### src/rtl/decode_stage.sv
// RV32 decode stage: register read with write-through, operand selection, ALU op
// encoding and ALU-stage bypass detection, registered toward the ALU stage.
module decode_stage #(
  parameter int unsigned ENABLE_MULTIPLY = 1,
  parameter logic [31:0] PC_INCREMENT    = 32'd4
) (
  input  logic        clk,
  input  logic        reset,
  input  logic        in_valid,
  input  logic [31:0] in_instruction,
  input  logic [31:0] in_program_counter,
  output logic [4:0]  rs1_number,
  output logic [4:0]  rs2_number,
  input  logic [31:0] rs1_data,
  input  logic [31:0] rs2_data,
  input  logic        wb_enable,
  input  logic [4:0]  wb_number,
  input  logic [31:0] wb_data,
  input  logic        flush,
  output logic [31:0] input1,
  output logic [31:0] input2,
  output logic [4:0]  alu_operation,
  output logic [3:0]  bypass1,
  output logic [3:0]  bypass2,
  output logic        dest_register_enable,
  output logic [4:0]  dest_register_number,
  output logic [31:0] branch_dest,
  output logic [31:0] next_program_counter,
  output logic        illegal_instruction
);

  typedef enum logic [4:0] {
    NO_OPERATION   = 5'd0,
    ADDITION       = 5'd1,
    SUBTRACTION    = 5'd2,
    MULTIPLICATION = 5'd3,
    UNCOND_JUMP    = 5'd4,
    COND_EQ_JUMP   = 5'd5
  } alu_op_t;

  typedef enum logic [3:0] {
    NO_BYPASS       = 4'd0,
    BYPASS_FROM_ALU = 4'd1
  } bypass_t;

  logic [6:0]  opcode;
  logic [2:0]  funct3;
  logic [6:0]  funct7;
  logic [4:0]  rd;
  logic [31:0] imm_i, imm_b, imm_j;

  assign opcode     = in_instruction[6:0];
  assign rd         = in_instruction[11:7];
  assign funct3     = in_instruction[14:12];
  assign rs1_number = in_instruction[19:15];
  assign rs2_number = in_instruction[24:20];
  assign funct7     = in_instruction[31:25];

  assign imm_i = {{20{in_instruction[31]}}, in_instruction[31:20]};
  assign imm_b = {{19{in_instruction[31]}}, in_instruction[31], in_instruction[7],
                  in_instruction[30:25], in_instruction[11:8], 1'b0};
  assign imm_j = {{11{in_instruction[31]}}, in_instruction[31], in_instruction[19:12],
                  in_instruction[20], in_instruction[30:21], 1'b0};

  // Destination of the instruction now in the ALU stage, valid only if it writes a register
  logic       last_valid;
  logic [4:0] last_dest;

  logic [31:0] rs1_value, rs2_value;

  always_comb begin
    rs1_value = rs1_data;
    if (rs1_number == 5'd0)
      rs1_value = '0;
    else if (wb_enable && wb_number == rs1_number)
      rs1_value = wb_data;
  end

  always_comb begin
    rs2_value = rs2_data;
    if (rs2_number == 5'd0)
      rs2_value = '0;
    else if (wb_enable && wb_number == rs2_number)
      rs2_value = wb_data;
  end

  logic    legal, use_rs1, use_rs2, writes_rd, is_beq;
  alu_op_t op_next;
  logic [31:0] op1_next, op2_next;

  always_comb begin
    legal     = 1'b0;
    use_rs1   = 1'b0;
    use_rs2   = 1'b0;
    writes_rd = 1'b0;
    is_beq    = 1'b0;
    op_next   = NO_OPERATION;
    op1_next  = '0;
    op2_next  = '0;
    case (opcode)
      7'b0110011: begin
        if (funct3 == 3'b000) begin
          if (funct7 == 7'b0000000) begin
            legal   = 1'b1;
            op_next = ADDITION;
          end else if (funct7 == 7'b0100000) begin
            legal   = 1'b1;
            op_next = SUBTRACTION;
          end else if (funct7 == 7'b0000001 && ENABLE_MULTIPLY != 0) begin
            legal   = 1'b1;
            op_next = MULTIPLICATION;
          end
        end
        use_rs1   = legal;
        use_rs2   = legal;
        writes_rd = legal;
        op1_next  = rs1_value;
        op2_next  = rs2_value;
      end
      7'b0010011: begin
        if (funct3 == 3'b000) begin
          legal     = 1'b1;
          use_rs1   = 1'b1;
          writes_rd = 1'b1;
          op_next   = ADDITION;
          op1_next  = rs1_value;
          op2_next  = imm_i;
        end
      end
      7'b1101111: begin
        legal     = 1'b1;
        writes_rd = 1'b1;
        op_next   = UNCOND_JUMP;
        op1_next  = in_program_counter;
        op2_next  = imm_j;
      end
      7'b1100111: begin
        if (funct3 == 3'b000) begin
          legal     = 1'b1;
          use_rs1   = 1'b1;
          writes_rd = 1'b1;
          op_next   = UNCOND_JUMP;
          op1_next  = rs1_value;
          op2_next  = imm_i;
        end
      end
      7'b1100011: begin
        if (funct3 == 3'b000) begin
          legal    = 1'b1;
          use_rs1  = 1'b1;
          use_rs2  = 1'b1;
          is_beq   = 1'b1;
          op_next  = COND_EQ_JUMP;
          op1_next = rs1_value;
          op2_next = rs2_value;
        end
      end
      default: ;
    endcase
  end

  logic issue, dest_en_next, byp1, byp2;

  assign issue        = in_valid && legal && !flush;
  assign dest_en_next = writes_rd && (rd != 5'd0);
  assign byp1 = use_rs1 && (rs1_number != 5'd0) && last_valid && (last_dest == rs1_number);
  assign byp2 = use_rs2 && (rs2_number != 5'd0) && last_valid && (last_dest == rs2_number);

  always_ff @(posedge clk) begin
    if (!reset) begin
      input1               <= '0;
      input2               <= '0;
      alu_operation        <= NO_OPERATION;
      bypass1              <= NO_BYPASS;
      bypass2              <= NO_BYPASS;
      dest_register_enable <= 1'b0;
      dest_register_number <= '0;
      branch_dest          <= '0;
      next_program_counter <= '0;
      illegal_instruction  <= 1'b0;
      last_valid           <= 1'b0;
      last_dest            <= '0;
    end else begin
      illegal_instruction <= in_valid && !legal && !flush;
      if (issue) begin
        input1               <= op1_next;
        input2               <= op2_next;
        alu_operation        <= op_next;
        bypass1              <= byp1 ? BYPASS_FROM_ALU : NO_BYPASS;
        bypass2              <= byp2 ? BYPASS_FROM_ALU : NO_BYPASS;
        dest_register_enable <= dest_en_next;
        dest_register_number <= writes_rd ? rd : 5'd0;
        branch_dest          <= is_beq ? (in_program_counter + imm_b) : '0;
        next_program_counter <= in_program_counter + PC_INCREMENT;
        last_valid           <= dest_en_next;
        last_dest            <= rd;
      end else begin
        input1               <= '0;
        input2               <= '0;
        alu_operation        <= NO_OPERATION;
        bypass1              <= NO_BYPASS;
        bypass2              <= NO_BYPASS;
        dest_register_enable <= 1'b0;
        dest_register_number <= '0;
        branch_dest          <= '0;
        next_program_counter <= '0;
        last_valid           <= 1'b0;
        last_dest            <= '0;
      end
    end
  end

endmodule

### config.mk
export PLATFORM = ihp-sg13g2
export DESIGN_NAME = decode_stage
export DESIGN_NICKNAME = d
export VERILOG_FILES = /design/src/rtl/decode_stage.sv
export SDC_FILE = /design/constraint.sdc
export NUM_CORES = 1
export LEC_CHECK = 0
export BUFFER_PORTS_ARGS = -buffer_cell sg13g2_buf_2
export CAP_MARGIN = 10
export CORE_UTILIZATION = 25
export CTS_BUF_LIST = sg13g2_buf_8
export CTS_CLUSTER_DIAMETER = 40
export DETAILED_ROUTE_END_ITERATION = 6
export SYNTH_ARGS = -nofsm -noshare
export SYNTH_HDL_FRONTEND = slang
export SYNTH_SLANG_ARGS = --single-unit
### constraint.sdc
create_clock -name clk -period 1.87 [get_ports clk]
set_input_delay 0.0935 -clock clk [delete_from_list [all_inputs] [get_ports clk]]
set_output_delay 0.0935 -clock clk [all_outputs]
set_load 0.02 [all_outputs]
# == Yosys cells after proc, flatten, opt, wreduce, memory -nomap -nowiden ==
# Index checks and enable logic that the tools add are counted.
# word_totals
register_bits,153
in_bits,170
out_inout_bits,158
word_cells,80
# classes
addsub,2
n_eq_ne,11
muxes,29
n_reduce_logical,27
# ops
operator,n
32-bit two-way mux,7
32-bit case mux with 4 select lines,1
32-bit case mux with 3 select lines,1
32-bit by 3-bit adder with 32-bit output (second input constant),1
32-bit adder,1
7-bit == test (second input constant),3
5-bit == test,4
3-bit case mux with 5 select lines,1
5-bit nonzero test,3
7-bit by 6-bit == test with 1-bit output (second input constant),2
1-bit logical AND,13
5-bit logical NOT,2
1-bit two-way mux,9
2-bit two-way mux,4
7-bit by 1-bit == test with 1-bit output (second input constant),1
7-bit by 5-bit == test with 1-bit output (second input constant),1
7-bit logical NOT,1
3-bit two-way mux,2
1-bit case mux with 3 select lines,2
3-bit AND reduction,2
1-bit case mux with 2 select lines,2
3-bit logical NOT,1
3-bit OR reduction,1
1-bit logical NOT,2
other kinds (2),2

# == Depth between registers and ports, before layout ==
# Gate-level depths: netlist (run 1).
# logic_depth
depth_word,10
depth_mapped,12
mapped_depth_nobuf,8

# == Worst setup path before layout (run 1) ==
# Ideal clock, no wire load.
# synth_timing
path_type,input -> register
startpoint,in in_program_counter[1]
endpoint,reg branch_dest[19]
setup_time_ns,0.122
arrival_ns,1.310
t_required_ns,1.748
path_slack_ns,0.438
cell_stages,11
path_buffers,3
path_cell_list,buf_8 a21o_1 a21oi_2 a221oi_1 o21ai_1 buf_4 o21ai_1 buf_4 mux2_2 xor2_1 nor2_1
# synth_between
elab_chain_len,1
# synth_rtl
item,line,rtl
"start, declared",11,"input logic [31:0] in_program_counter,"
32-bit adder,193,branch_dest <= is_beq ? (in_program_counter + imm_b) : '0;
"end signal, assigned",193,
"end, declared",27,"output logic [31:0] branch_dest,"
# Every way passes these cells.
# A chain may end at the register's enable or synchronous reset.

# == Worst setup path in the final report (run 1) ==
# layout_timing
startpoint,in in_program_counter[5]
endpoint,reg branch_dest[17]
# Same word-level chain as after synthesis.

==> results list, run 1 <==
- Setup repair after global routing left no endpoint under its margin.
- Count of different cell masters after synthesis: 39
- The total overflow left after global routing is 0.
- In this run the cell area of the synthesized design comes to between 15000 and 20000 sq um.
- The endpoint identified for the worst register-to-register timing path is bypass2[0].
- Summing all non-filler instances in the final layout gives an area of between 20000 and 25000 sq um.
- TritonCTS clock tree: done
* Number of antenna-violating nets in the routed design: 0
- Synth-to-layout area growth: 32.9%
- In this run the most critical hold path is launched from in_instruction[26].
* Via-per-instance ratio: about 5.4
- Setup slack on the worst flop-to-flop path: roughly 1.1 ns
* Number of remaining DRC errors: 0
- Outcome: finished, violations left
- The number of cells on the worst reg-to-reg path is 4.
* Overall track demand over capacity in global routing: between 7 and 8%
- The floorplan step defined a die boundary enclosing ~80000 sq um.
- Of the total synthesized cell area, the portion taken by AND, OR, NAND and NOR gates is 17.2%.
* Busiest grt layer: Metal2
- Global routing consumed, on the Metal4 layer, 0.227% of the routing resources.
- The final count of hold timing violations was 0.
- The number of global-route vias before repair came to 8097.
* Proportion of layout cells with a drive suffix above 1: between 20% and 30%
* WHS Path Cells: 3
- Based on the critical path, the design can be clocked at up to 0.574 GHz.
- The synthesized netlist devotes about 8.7% of its cell area to compound gates.
* Startpoint class of the critical path: input port
* Antenna diode count: 0
- The max-fanout violation count is 1.
- Power spread over the standard cell area amounts to ~390 nW/um^2.
- Ranked by total cell area, the synthesized netlist is headed by sg13g2_dfrbpq_1 47%, sg13g2_mux2_1 8.6%, sg13g2_nor2_1 5.7%.
- Post-synthesis instance total: 894
* Cell Area, Placed: ~19000 sq um
- The H-tree generated during clock tree synthesis spans 5 levels.
* Clock-pin slew on the worst setup and hold paths: ~0.03 ns
- Clock tree synthesis inserted a total of just under 50 buffers.
- Library cell occupying the most area in the post-synthesis netlist: sg13g2_dfrbpq_1
- Proportion of synthesized area in mux cells: slightly above 9%
- WS Path Type: in -> reg
- Overall die height: 282 um
* Via count: 7683
- Most common cell in the netlist: sg13g2_dfrbpq_1
- Dividing the detail-routed wire length by the instance count gives around 34 um.
- Summed over its instances, the top area cell type makes up 46.7% of the synthesized netlist area.
- Initial antenna violation count: 0
- Final TNS setup: 0 ns
- Global-route wire length before repair: between 60 and 70 mm
* Number of tapcells: 0
* Last weighted congestion value of the routability-driven placer: 0.610
* I/O pin count: 328
- The tool flagged a number of max-cap violations equal to 0.
* Sinks on the clock net: 145
* Min-Delay Endpoint: input2[6]
- Setup bufs post-CTS: 0
* FF+latch count, synth: roughly 150
* Tmin final: around 1.7 ns
- Total Nets Final: 1579
- Clock latency on the worst-skew pair: roughly 0.31 ns
* Total number of placement rows: 64
- Setup violations remaining at the end of the flow were counted as 0.
- Router iterations before antenna repair: 4
- Slew Viols, Final: 0
* WP data arrival: between 1.5 and 2 ns
- Hold Path Class: in -> reg
- The worst path uses 93.2% of the clock period.
- IO buf count: ~320
- For this configuration, the core starts out at a cell density of about a quarter.
- Summed over all cells, the static leakage comes to about 2600 nW.
- Fraction of the yosys area taken by sequential cells: between 40% and 50%
- The final layout contains routed wiring with a total length of 47.7 mm.
- For this run, the number of Yosys warnings is 1.
- Endpoint type of the worst setup path: flop
- Global-route track usage on Metal3: 12.8%
* Number of DRC markers after the initial detailed-route iteration: roughly 510
* Core Area: between 50000 and 60000 sq um
* Crit Path Max Fanout: 5
- Average footprint of a synthesized cell: 17.0 sq um
* Max transition margin: 83.8%
- By area, the combinational part of the netlist is dominated by simple AND/OR/NAND/NOR gates.
- Failing checks: max-fanout violations
- Width of the chip: about 280 um
- Critical register-to-register path startpoint: last_dest[3]
- At the worst endpoint, the required time is a little over 2 ns.
- Root Buffer Master: sg13g2_buf_8
- On the final layout, the worst clock skew is between 0.002 and 0.0025 ns.
- In the global route stage, Metal2 resource usage came out at about a fifth.
- Share of the synthesized netlist area taken by xor and xnor gates: 8.79%
- Slew of the pin with the lowest slew margin: roughly 0.41 ns
- Worst-case vdd ir drop: 0.0104 V
- Max Buffers Root-to-Sink: 3
- For this run, the leading register cell type out of synthesis is sg13g2_dfrbpq_1.
* Final Hold Slack: 0.0338 ns
- Counting instances in the post-synthesis netlist gives the leading cell types as 145 x sg13g2_dfrbpq_1, 119 x sg13g2_nor2_1, 72 x sg13g2_mux2_1.
- After legalization and detailed placement, the total HPWL measured approximately 40 mm.
- Pin count of the biggest net entering global routing: 17
-- power by group --
part	internal [mW]	total, mW	switching (mW)
combinational	0.284	0.639	0.355
sequential	4.20	4.20	0.000354
clock	1.94	2.97	1.03
-- stage by stage --
| stage | utilization, % | std cells | setup WS [ns] | power [mW] |
|---|---|---|---|---|
| final | 33.9 | 1422 | 0.128 | 7.82 |
| after global routing | 33.9 | 1422 | 0.00456 | 8.09 |
| after CTS | 33.9 | 1420 | 0.124 | 7.86 |
| after detailed placement | 31.4 | 1343 | 0.107 | 4.85 |
| after global placement | 31.4 | 1343 | 0.124 | 4.84 |
| after floorplan | - | 1045 | 0.438 | 4.64 |
-- final cells by class --
class / count / area, sq um
inverter: 46 / 250
clock buffer: 49 / 1160
sequential: 145 / 7100
multi-input combinational: 592 / 6650
timing repair buffer: 422 / 3850
tie: 153 / 1110
clock inverter: 15 / 81.6
fill: 3937 / 39400
-- logic make-up (layout without fill, tap and decap cells) --
logic type / Yosys count / in the layout
flops: 145 / 145
xor+xnor: 92 / 92
simple gates: 302 / 302
mux: 76 / 76
compound gates: 122 / 122
other cells: 2 / 153
buf+inv: 155 / 532
-- timing repair --
item                                    in CTS  in global routing
hold buffers                                13                  2
gates resized for setup                      0                  1
endpoints found under the setup margin       0                  2
endpoints found under the hold margin       19                  2
-- sequential cells by signal, summed over array words and instances (netlist names) --
| register | cells |
|---|---|
| input1 | 32 |
| dest_register_number | 5 |
| branch_dest | 32 |
| alu_operation | 3 |
| last_dest | 5 |
| bypass2 | 1 |
| next_program_counter | 32 |
| illegal_instruction | 1 |
| bypass1 | 1 |
| input2 | 32 |
| last_valid | 1 |
-- worst max-delay path by stage --
stage                          startpoint                  endpoint  slack (ns)
floorplan           in_program_counter[1]           branch_dest[19]        0.44
global placement    in_program_counter[3]  next_program_counter[25]        0.12
detailed placement  in_program_counter[3]  next_program_counter[25]        0.11
CTS                 in_program_counter[2]  next_program_counter[25]        0.12
global route        in_program_counter[5]           branch_dest[21]       0.005
finish              in_program_counter[5]           branch_dest[17]        0.13
-- worst max-delay path, stage by stage --
cell	delay [ns]
sg13g2_dlygate4sd3_1	0.36
sg13g2_buf_2	0.11
sg13g2_buf_1	0.11
sg13g2_and2_1	0.11
sg13g2_a221oi_1	0.19
sg13g2_o21ai_1	0.12
sg13g2_o21ai_1	0.19
sg13g2_buf_1	0.17
sg13g2_a21o_1	0.14
sg13g2_nor2b_1	0.11
sg13g2_xnor2_1	0.08
sg13g2_nor2_1	0.12
-- cells in the final DEF, fill, tap and decap left out, drive strengths merged, types with 7 or more instances in the layout --
master	n
a22oi	53
dfrbpq	145
nand2	46
mux2	76
nand2b	7
and3	9
a221oi	14
nand4	12
and2	24
o21ai	18
buf	456
nor2b	9
a21oi	31
or2	13
nor4	13
nor3	22
nor2	120
xor2	45
tiehi	145
inv	61
nand3	16
tielo	8
xnor2	47
dlygate4sd3	15
-- metal layers --
layer / wire, um / vias to the layer above
Metal1: - / 3976
Metal3: 21700 / 184
Metal2: 24700 / 3521
Metal4: 1310 / 2
Metal5: 2 / -
Power figures use the tool's default switching activity.
==> inputs of run 2 (changes only) <==
ABC_AREA = 1   (was unset)
==> results list, run 2 <==
* Cell Count Post-Placement: 1556 (+16%)
- The count of endpoints failing setup in the final report was 0 (unchanged).
- Average footprint of a synthesized cell: 14.8 sq um (-13%)
- The cell leakage power was 2370 nW (-7.3%).
- The non-filler instance count after layout came to 1653 (+16%).
- In the layout the commonest cells are 335 x sg13g2_buf_2, 145 x sg13g2_dfrbpq_1, 145 x sg13g2_tiehi, 139 x sg13g2_buf_1, 131 x sg13g2_nor2_1.
- The number of buffers inserted during clock tree synthesis came to 49 (unchanged).
* Via-per-instance ratio: 5.40 (-0.12%)
- Origin of the worst setup path: in_program_counter[2]
- Traced cell by cell, the critical path runs through buf_16 -> nand2_2 -> nor3_2 -> nand4_1 -> buf_2 -> nor3_2 -> nand4_1 -> buf_2 -> nor3_2 -> nand4_1 -> buf_4 -> nor3_2 -> nand4_1 -> buf_2 -> nor3_2 -> nand3_1 -> nor3_2 -> buf_2 -> buf_2 -> nor3_2.
- The critical path data required time is 2.07 ns (+0.04 ns).
- The H-tree level count is 5 (unchanged).
- The final worst hold slack came to 0.0361 ns (+0.00233 ns).
- The pin count of the biggest net entering global routing came to 17 (unchanged).
- Capture point of the worst path: next_program_counter[29]
- Via count: 8920 (+16%)
- Clock latency on the worst-skew pair: 0.30 ns (about the same)
* Crit Path Max Fanout: 4 (-1)
- Number of antenna-violating nets in the routed design: 0 (unchanged)
- The cell family contributing the most delay on the critical path is simple AND/OR/NAND/NOR gates.
- Most common cell in the netlist: sg13g2_dfrbpq_1
- Effective utilization at floorplan: 25.6% (+0.046 points)
- The fraction of the yosys area taken by sequential cells came to 48.1% (+1.4 points).
- The fraction of final layout cells with drive strength greater than 1 is 26.0% (-2.2 points).
- Outcome: finished, violations left
- Router iterations before antenna repair: 4 (unchanged)
- The arrival time reported for the critical path endpoint came to 2.03 ns (+0.13 ns).
- The count of antenna diodes in the layout was 0 (unchanged).
- Unrepaired setup endpoints after global routing: yes
* Clock-pin slew on the worst setup and hold paths: 0.03 ns (about the same)
- Total gr overflow: 0 (unchanged)
- Total number of placement rows: 63 (-1.6%)
- Buffering stage count on the worst path with inverters included: 7 (+3)
- Failing checks: max-fanout violations
- Worst path slowest cell: sg13g2_nor3_2
* Core Area: 57700 sq um (-3.1%)
- Initial antenna violation count: 0 (unchanged)
* Filler Cells Inserted: 3818 (-3.0%)
* Finished Cell Area: 21300 sq um (+5.3%)
* Most used cell, CP: sg13g2_nor3_2
- The internal reg-to-reg setup slack was 0.88 ns (-0.19 ns).
- The cell depth of the worst flop-to-flop path is 5 (+1).
* Dominant combinational cell family by area after synthesis: simple AND/OR/NAND/NOR gates
- By area the synthesized netlist is led by sg13g2_dfrbpq_1 48%, sg13g2_nor2_1 6.5%, sg13g2_nand2_1 5.8%.
* Area share of the largest cell type after synthesis: 48.1% (+1.4 points)
* Max Freq: 0.545 GHz (-5.0%)
- The post-layout minimum cycle time is 1.83 ns (+0.0923 ns).
- The max-fanout violation count is 1 (unchanged).
- The cell count after synthesis was 994 (+11%).
* Library cell occupying the most area in the post-synthesis netlist: sg13g2_dfrbpq_1
* Sinks on the clock net: 145 (unchanged)
- Number of tapcells: 0 (unchanged)
- The count of pins over their slew limit came to 0 (unchanged).
* Leading cell type in the layout, fill and taps excluded: sg13g2_buf_2
- The worst register-to-register path ends at bypass1[0].
* Power density of the placed cells: 373 nW/um^2 (-3.5%)
* Number of maximum-capacitance constraint violations: 0 (unchanged)
* Routed wire length on Metal3: 22.5 mm (+4.1%)
- Number of remaining DRC errors: 0 (unchanged)
- Width of the chip: 278 um (-1.3%)
- The share of the core filled with cells is 36.9% (+3.0 points).
- The final count of hold timing violations is 0 (unchanged).
- Top cell types by occurrence after synthesis: 145 x sg13g2_dfrbpq_1, 132 x sg13g2_nor2_1, 118 x sg13g2_nand2_1
* Final worst-path cycle share: 98.1% (+4.9 points)
* Wl on Metal2: 27.6 mm (+12%)
* I/O pin count: 328 (unchanged)
- The worst register-to-register path begins at last_dest[4].
* Total Power Consumption: 7.94 mW (+1.6%)
- Routed WL: 51.9 mm (+8.7%)
* Overall die height: 278 um (-1.3%)
- Cell Area, Placed: 19500 sq um (+4.1%)
* Last weighted congestion value of the routability-driven placer: 0.526 (-14%)
- WS Path Type: in -> reg
- The transition time at the pin with the least slew margin was 0.261 ns (-0.145 ns).
- The count of nets after finishing came to 1810 (+15%).
- The worst relative slew slack came to 89.6% (+5.8 points).
- The overall global routing resource usage is 8.54% (+0.73 points).
- The post-synth design cell area was 14800 sq um (-2.9%).
* Endpoint type of the worst setup path: flop
- Proportion of synthesized area in mux cells: 5.53% (-3.6 points)
* Count of different cell masters after synthesis: 31 (-21%)
* Synth-to-layout area growth: 44.3%
* Compound-Gate Fraction of Synth Area: 11.7% (+3.0 points)
- The most used flip-flop cell after synthesis is sg13g2_dfrbpq_1.
- The flop and latch count out of synthesis is 145 (unchanged).
* Final HPWL from detailed placement: 43.6 mm (+7.9%)
- The number of global-route vias before repair is 8866 (+9.5%).
* Routed length on Metal4: 1.66 mm (+26%)
- Post-synthesis share of cell area spent on and, or, nand and nor gates: 23.2% (+6.0 points)
- In this run the clock root is driven by a sg13g2_buf_8.
- Global-route wire length before repair: 71.8 mm (+6.6%)
- The count of cell instances traversed by the critical path is 20 (+8).
- TritonCTS built the clock tree.
- Crit path largest cell delay: 0.14 ns (-0.22 ns)
- Drt wl/cell: 31.4 um (-6.5%)
- The path class of the tightest hold or removal check is in -> reg.
- The post-route clock skew came to 0.00255 ns (+0.000438 ns).
* Full die area: 77200 sq um (-2.6%)
* Startpoint class of the critical path: input port
- The number of input and output port buffers inserted is 319 (unchanged).
- The maximum count of clock buffers along a single path is 3 (unchanged).
- The total number of yosys warnings came to 1 (unchanged).
* Number of DRC markers after the initial detailed-route iteration: 602 (+17%)
- The xor and xnor area share after synthesis is 3.05% (-5.7 points).
- The peak ir drop on the vdd network came to 0.00738 V (-29%).
-- run 2: timing repair --
item                                   4_1_cts  5_1_grt
setup buffers                                0       12
endpoints found under the hold margin        9       15
pin swaps                                    0        3
hold buffers                                 8       13
setup endpoints to repair                    2       12
resized for setup                            1       22
-- run 2: worst min path at each step --
stage,from,cells past startpoint,to
floorplan,in_instruction[7],2,dest_register_number[0]
global placement,in_program_counter[0],3,branch_dest[0]
detailed placement,in_program_counter[0],3,branch_dest[0]
CTS,in_program_counter[13],3,next_program_counter[13]
global route,rs1_data[11],3,input1[11]
finish,in_program_counter[31],3,input1[31]
-- run 2: worst reg2reg max path: stages, from the launching register on --
cell	delay [ns]
sg13g2_dfrbpq_1	0.19
sg13g2_inv_1	0.06
sg13g2_a221oi_1	0.16
sg13g2_nand4_1	0.13
sg13g2_a221oi_1	0.14
sg13g2_and4_1	0.19
-- run 2: area by class of cell --
type / instances / area (sq um) / share of cell area [%]
sequential: 145 / 7100 / 33.4
multi-input combinational: 661 / 6470 / 30.4
timing repair buffer: 511 / 4710 / 22.1
clock buffer: 49 / 1160 / 5.43
tie: 153 / 1110 / 5.22
inverter: 119 / 659 / 3.09
clock inverter: 15 / 81.6 / 0.384
-- run 2: kinds of logic (layout without fill, tap and decap cells) --
family	Yosys count	after routing
AND/OR/NAND/NOR	415	415
flip-flops	145	145
AO/OA/AOI/OAI	170	170
other	2	153
multiplexers	45	45
buffers and inverters	186	694
XOR/XNOR	31	31
-- run 2: report_power, final --
| part | internal (mW) | switching, mW |
|---|---|---|
| Sequential | 4.20 | 0.000300 |
| Combinational | 0.305 | 0.402 |
| Clock | 1.94 | 1.09 |
-- run 2: per-stage QoR --
stage | TNS [ns] | worst slack, ns
after floorplan | -1.40 | -0.382
after global placement | -3.03 | -0.247
after detailed placement | -4.83 | -0.322
after CTS | 0 | 0.0319
after global routing | -0.440 | -0.0774
final | 0 | 0.0353
-- run 2: per-layer routing --
| layer | share of wire [%] | vias up | GRT usage (%) |
|---|---|---|---|
| Metal5 | 0.048 | - | 0 |
| Metal4 | 3.2 | 2 | 0.134 |
| Metal3 | 43 | 235 | 13.4 |
| Metal2 | 53 | 4167 | 21.4 |
| Metal1 | - | 4516 | - |
==> inputs of run 3 (changes only) <==
CELL_PAD_IN_SITES_DETAIL_PLACEMENT = 1   (was unset)
CELL_PAD_IN_SITES_GLOBAL_PLACEMENT = 2   (was unset)
PLACE_DENSITY_LB_ADDON = 0.1   (was unset)
==> results list, run 3 (same netlist as run 2, synthesis figures left out) <==
* Outcome: finished, violations left
- Failing checks: max-fanout violations
- The arrival time reported for the critical path endpoint is 2.04 ns (about the same).
* Number of buffers inserted during clock tree synthesis: 49 (unchanged)
- Last weighted congestion value of the routability-driven placer: 0.508 (-3.5%)
- The die span in y came to 278 um (unchanged).
- The peak ir drop on the vdd network came to 0.00941 V (+28%).
* Width of the chip: 278 um (unchanged)
- The fraction of final layout cells with drive strength greater than 1 was 28.5% (+2.6 points).
- H-tree lvl count: 5 (unchanged)
- Root Buffer Master: sg13g2_buf_8
- Max-fanout violation count: 1 (unchanged)
- The remaining design rule violation count came to 0 (unchanged).
* Crit Path Max Fanout: 4 (unchanged)
- Setup slack on the worst flop-to-flop path: 0.82 ns (-0.06 ns)
- Reported leakage power: 2230 nW (-6.0%)
- The post-layout minimum cycle time is 1.85 ns (+0.0115 ns).
- The number of nets with antenna violations after routing is 0 (unchanged).
- Router iterations before antenna repair: 4 (unchanged)
- Final HPWL from detailed placement: 46.1 mm (+5.6%)
* Total number of placement rows: 63 (unchanged)
* Via-per-instance ratio: 5.10 (-5.5%)
- Unrepaired setup endpoints after global routing: yes
- The final count of hold timing violations was 0 (unchanged).
- The initial antenna violation count came to 0 (unchanged).
- Hold Path Class: in -> reg
* Via count: 8471 (-5.0%)
- From synthesis to final layout, the design area changed by 45.8%.
* Max Freq: 0.542 GHz (-0.62%)
* Endpoint type of the worst setup path: flop
- The number of maximum-capacitance violations is 0 (unchanged).
- Setup violation total in the final timing report: 0 (unchanged)
- Clock latency on the worst-skew pair: 0.31 ns (about the same)
- The post-route clock skew is 0.00275 ns (+0.000203 ns).
- Max Buffers Root-to-Sink: 3 (unchanged)
- The critical path is of the in -> reg type.
* Routed length on Metal4: 594 um (-64%)
* Critical path data required time: 2.06 ns (about the same)
* IO buf count: 319 (unchanged)
- The floorplan die area came to 77200 sq um (unchanged).
- Total gr overflow: 0 (unchanged)
- The routed length on Metal3 came to 25.1 mm (+12%).
* Max transition margin: 87.0% (-2.6 points)
* Final worst-path cycle share: 98.7% (+0.61 points)
- Slew of the pin with the lowest slew margin: 0.326 ns (+0.0652 ns)
- The number of global-route vias before repair came to 9532 (+7.5%).
- The count of antenna diodes in the layout came to 0 (unchanged).
- Overall track demand over capacity in global routing: 9.19% (+0.65 points)
- The routed length on Metal2 is 29.2 mm (+5.5%).
- The count of nets after finishing came to 1818 (+0.44%).
- The proportion of total power due to net switching came to 19.2% (+0.39 points).
* Clock power share: 38.3% (about the same)
- The switching power summed over all nets is 1.53 mW (+2.7%).
- Clock-pin slew on the worst setup and hold paths: 0.03 ns (about the same)
- The initial standard-cell utilization of the core was 25.6% (unchanged).
- Global-route wire length before repair: 76.6 mm (+6.7%)
- Slew Viols, Final: 0 (unchanged)
- Combinational power share: 9.1% (+0.2 points)
- Final Hold Slack: 0.0198 ns (-0.0163 ns)
- Seq pwr share: 52.6% (-0.3 points)
* Power density of the placed cells: 371 nW/um^2 (-0.48%)
* Total Power Consumption: 7.99 mW (+0.58%)
* Number of DRC markers after the initial detailed-route iteration: 294 (-51%)
- The area of placed instances came to 19700 sq um (+1.0%).
* Sinks on the clock net: 145 (unchanged)
- Core Area: 57700 sq um (unchanged)
- Internal Pwr Total: 6.45 mW (+0.10%)
* Pin count of the biggest net entering global routing: 17 (unchanged)
- TritonCTS built the clock tree.
- Startpoint class of the critical path: input port
- The library cells used most frequently in the layout, excluding fill and tap cells, are 339 x sg13g2_buf_2, 145 x sg13g2_dfrbpq_1, 145 x sg13g2_tiehi, 145 x sg13g2_buf_1, 128 x sg13g2_nor2_1.
- Leading cell type in the layout, fill and taps excluded: sg13g2_buf_2
* I/O pin count: 328 (unchanged)
* Routed WL: 54.9 mm (+5.9%)
- The routed length per placed instance came to 33.1 um (+5.3%).
* Number of tapcells: 0 (unchanged)
* Finished Cell Area: 21500 sq um (+1.1%)
- Final Util: 37.3% (+0.39 points)
-- run 3: changes by cell type in the layout (fill, tap and decap cells not counted), sizes merged --
cell / change
dlygate4sd3: -12
buf: +20
-- run 3: per-layer routing --
layer	vias up	part of all wire (%)	GRT usage [%]
Metal5	-	0	0
Metal4	0	1.1	0.0669
Metal3	54	46	15.4
Metal2	3889	53	21.9
Metal1	4528	-	-
-- run 3: worst max-delay path, stage by stage --
cell and delay [ns]:
sg13g2_buf_16 0.05, sg13g2_nand2_2 0.07, sg13g2_nor3_2 0.10, sg13g2_nand4_1 0.17
sg13g2_nor3_2 0.12, sg13g2_nand4_1 0.11, sg13g2_buf_2 0.11, sg13g2_nor3_2 0.10
sg13g2_nand4_1 0.10, sg13g2_buf_2 0.11, sg13g2_nor3_2 0.09, sg13g2_nand4_1 0.13
sg13g2_buf_4 0.11, sg13g2_nor3_2 0.09, sg13g2_nand3_1 0.12, sg13g2_nor3_2 0.16
sg13g2_nand2_2 0.08, sg13g2_nand2_2 0.04, sg13g2_nor2b_2 0.09
-- run 3: per-stage QoR --
| step | TNS, ns | worst slack (ns) | std cells |
|---|---|---|---|
| finish | 0 | 0.0238 | 1661 |
| global route | -1.27 | -0.197 | 1661 |
| CTS | 0 | 0.00110 | 1636 |
| detailed placement | -10.82 | -0.382 | 1562 |
| global placement | -8.95 | -0.327 | 1562 |
| floorplan | -1.40 | -0.382 | 1145 |
-- run 3: cell type report --
cell class | count | area [sq um]
Sequential cell | 145 | 7100
Fill cell | 4284 | 36200
Clock inverter | 15 | 81.6
Inverter | 119 | 660
Timing Repair Buffer | 519 | 4810
Tie cell | 153 | 1110
Multi-Input combinational cell | 661 | 6590
Clock buffer | 49 | 1160
-- run 3: final timing paths --
path | from | end | cells past startpoint
worst min-delay path | in_program_counter[12] | next_program_counter[12] | 3
worst max register to register | last_dest[4] | bypass1[0] | 5
worst max-delay path | in_program_counter[2] | next_program_counter[31] | 19
worst min register to register | last_valid | bypass2[0] | 4
-- run 3: timing repair --
| action | in CTS | in global routing |
|---|---|---|
| setup buffers | 1 | 26 |
| hold buffers | 9 | 0 |
| resized for setup | 0 | 55 |
| hold endpoints to repair | 10 | 0 |
| setup endpoints to repair | 3 | 40 |
| pin swaps | 0 | 18 |
-- run 3: power by group through the flow --
stage               Clock (mW)  Combinational [mW]  Sequential (mW)
floorplan                    0               0.362             4.24
global placement             0               0.664             4.24
detailed placement           0               0.669             4.24
CTS                       3.12               0.685             4.20
global route              3.28               0.815             4.20
finish                    3.06               0.730             4.20
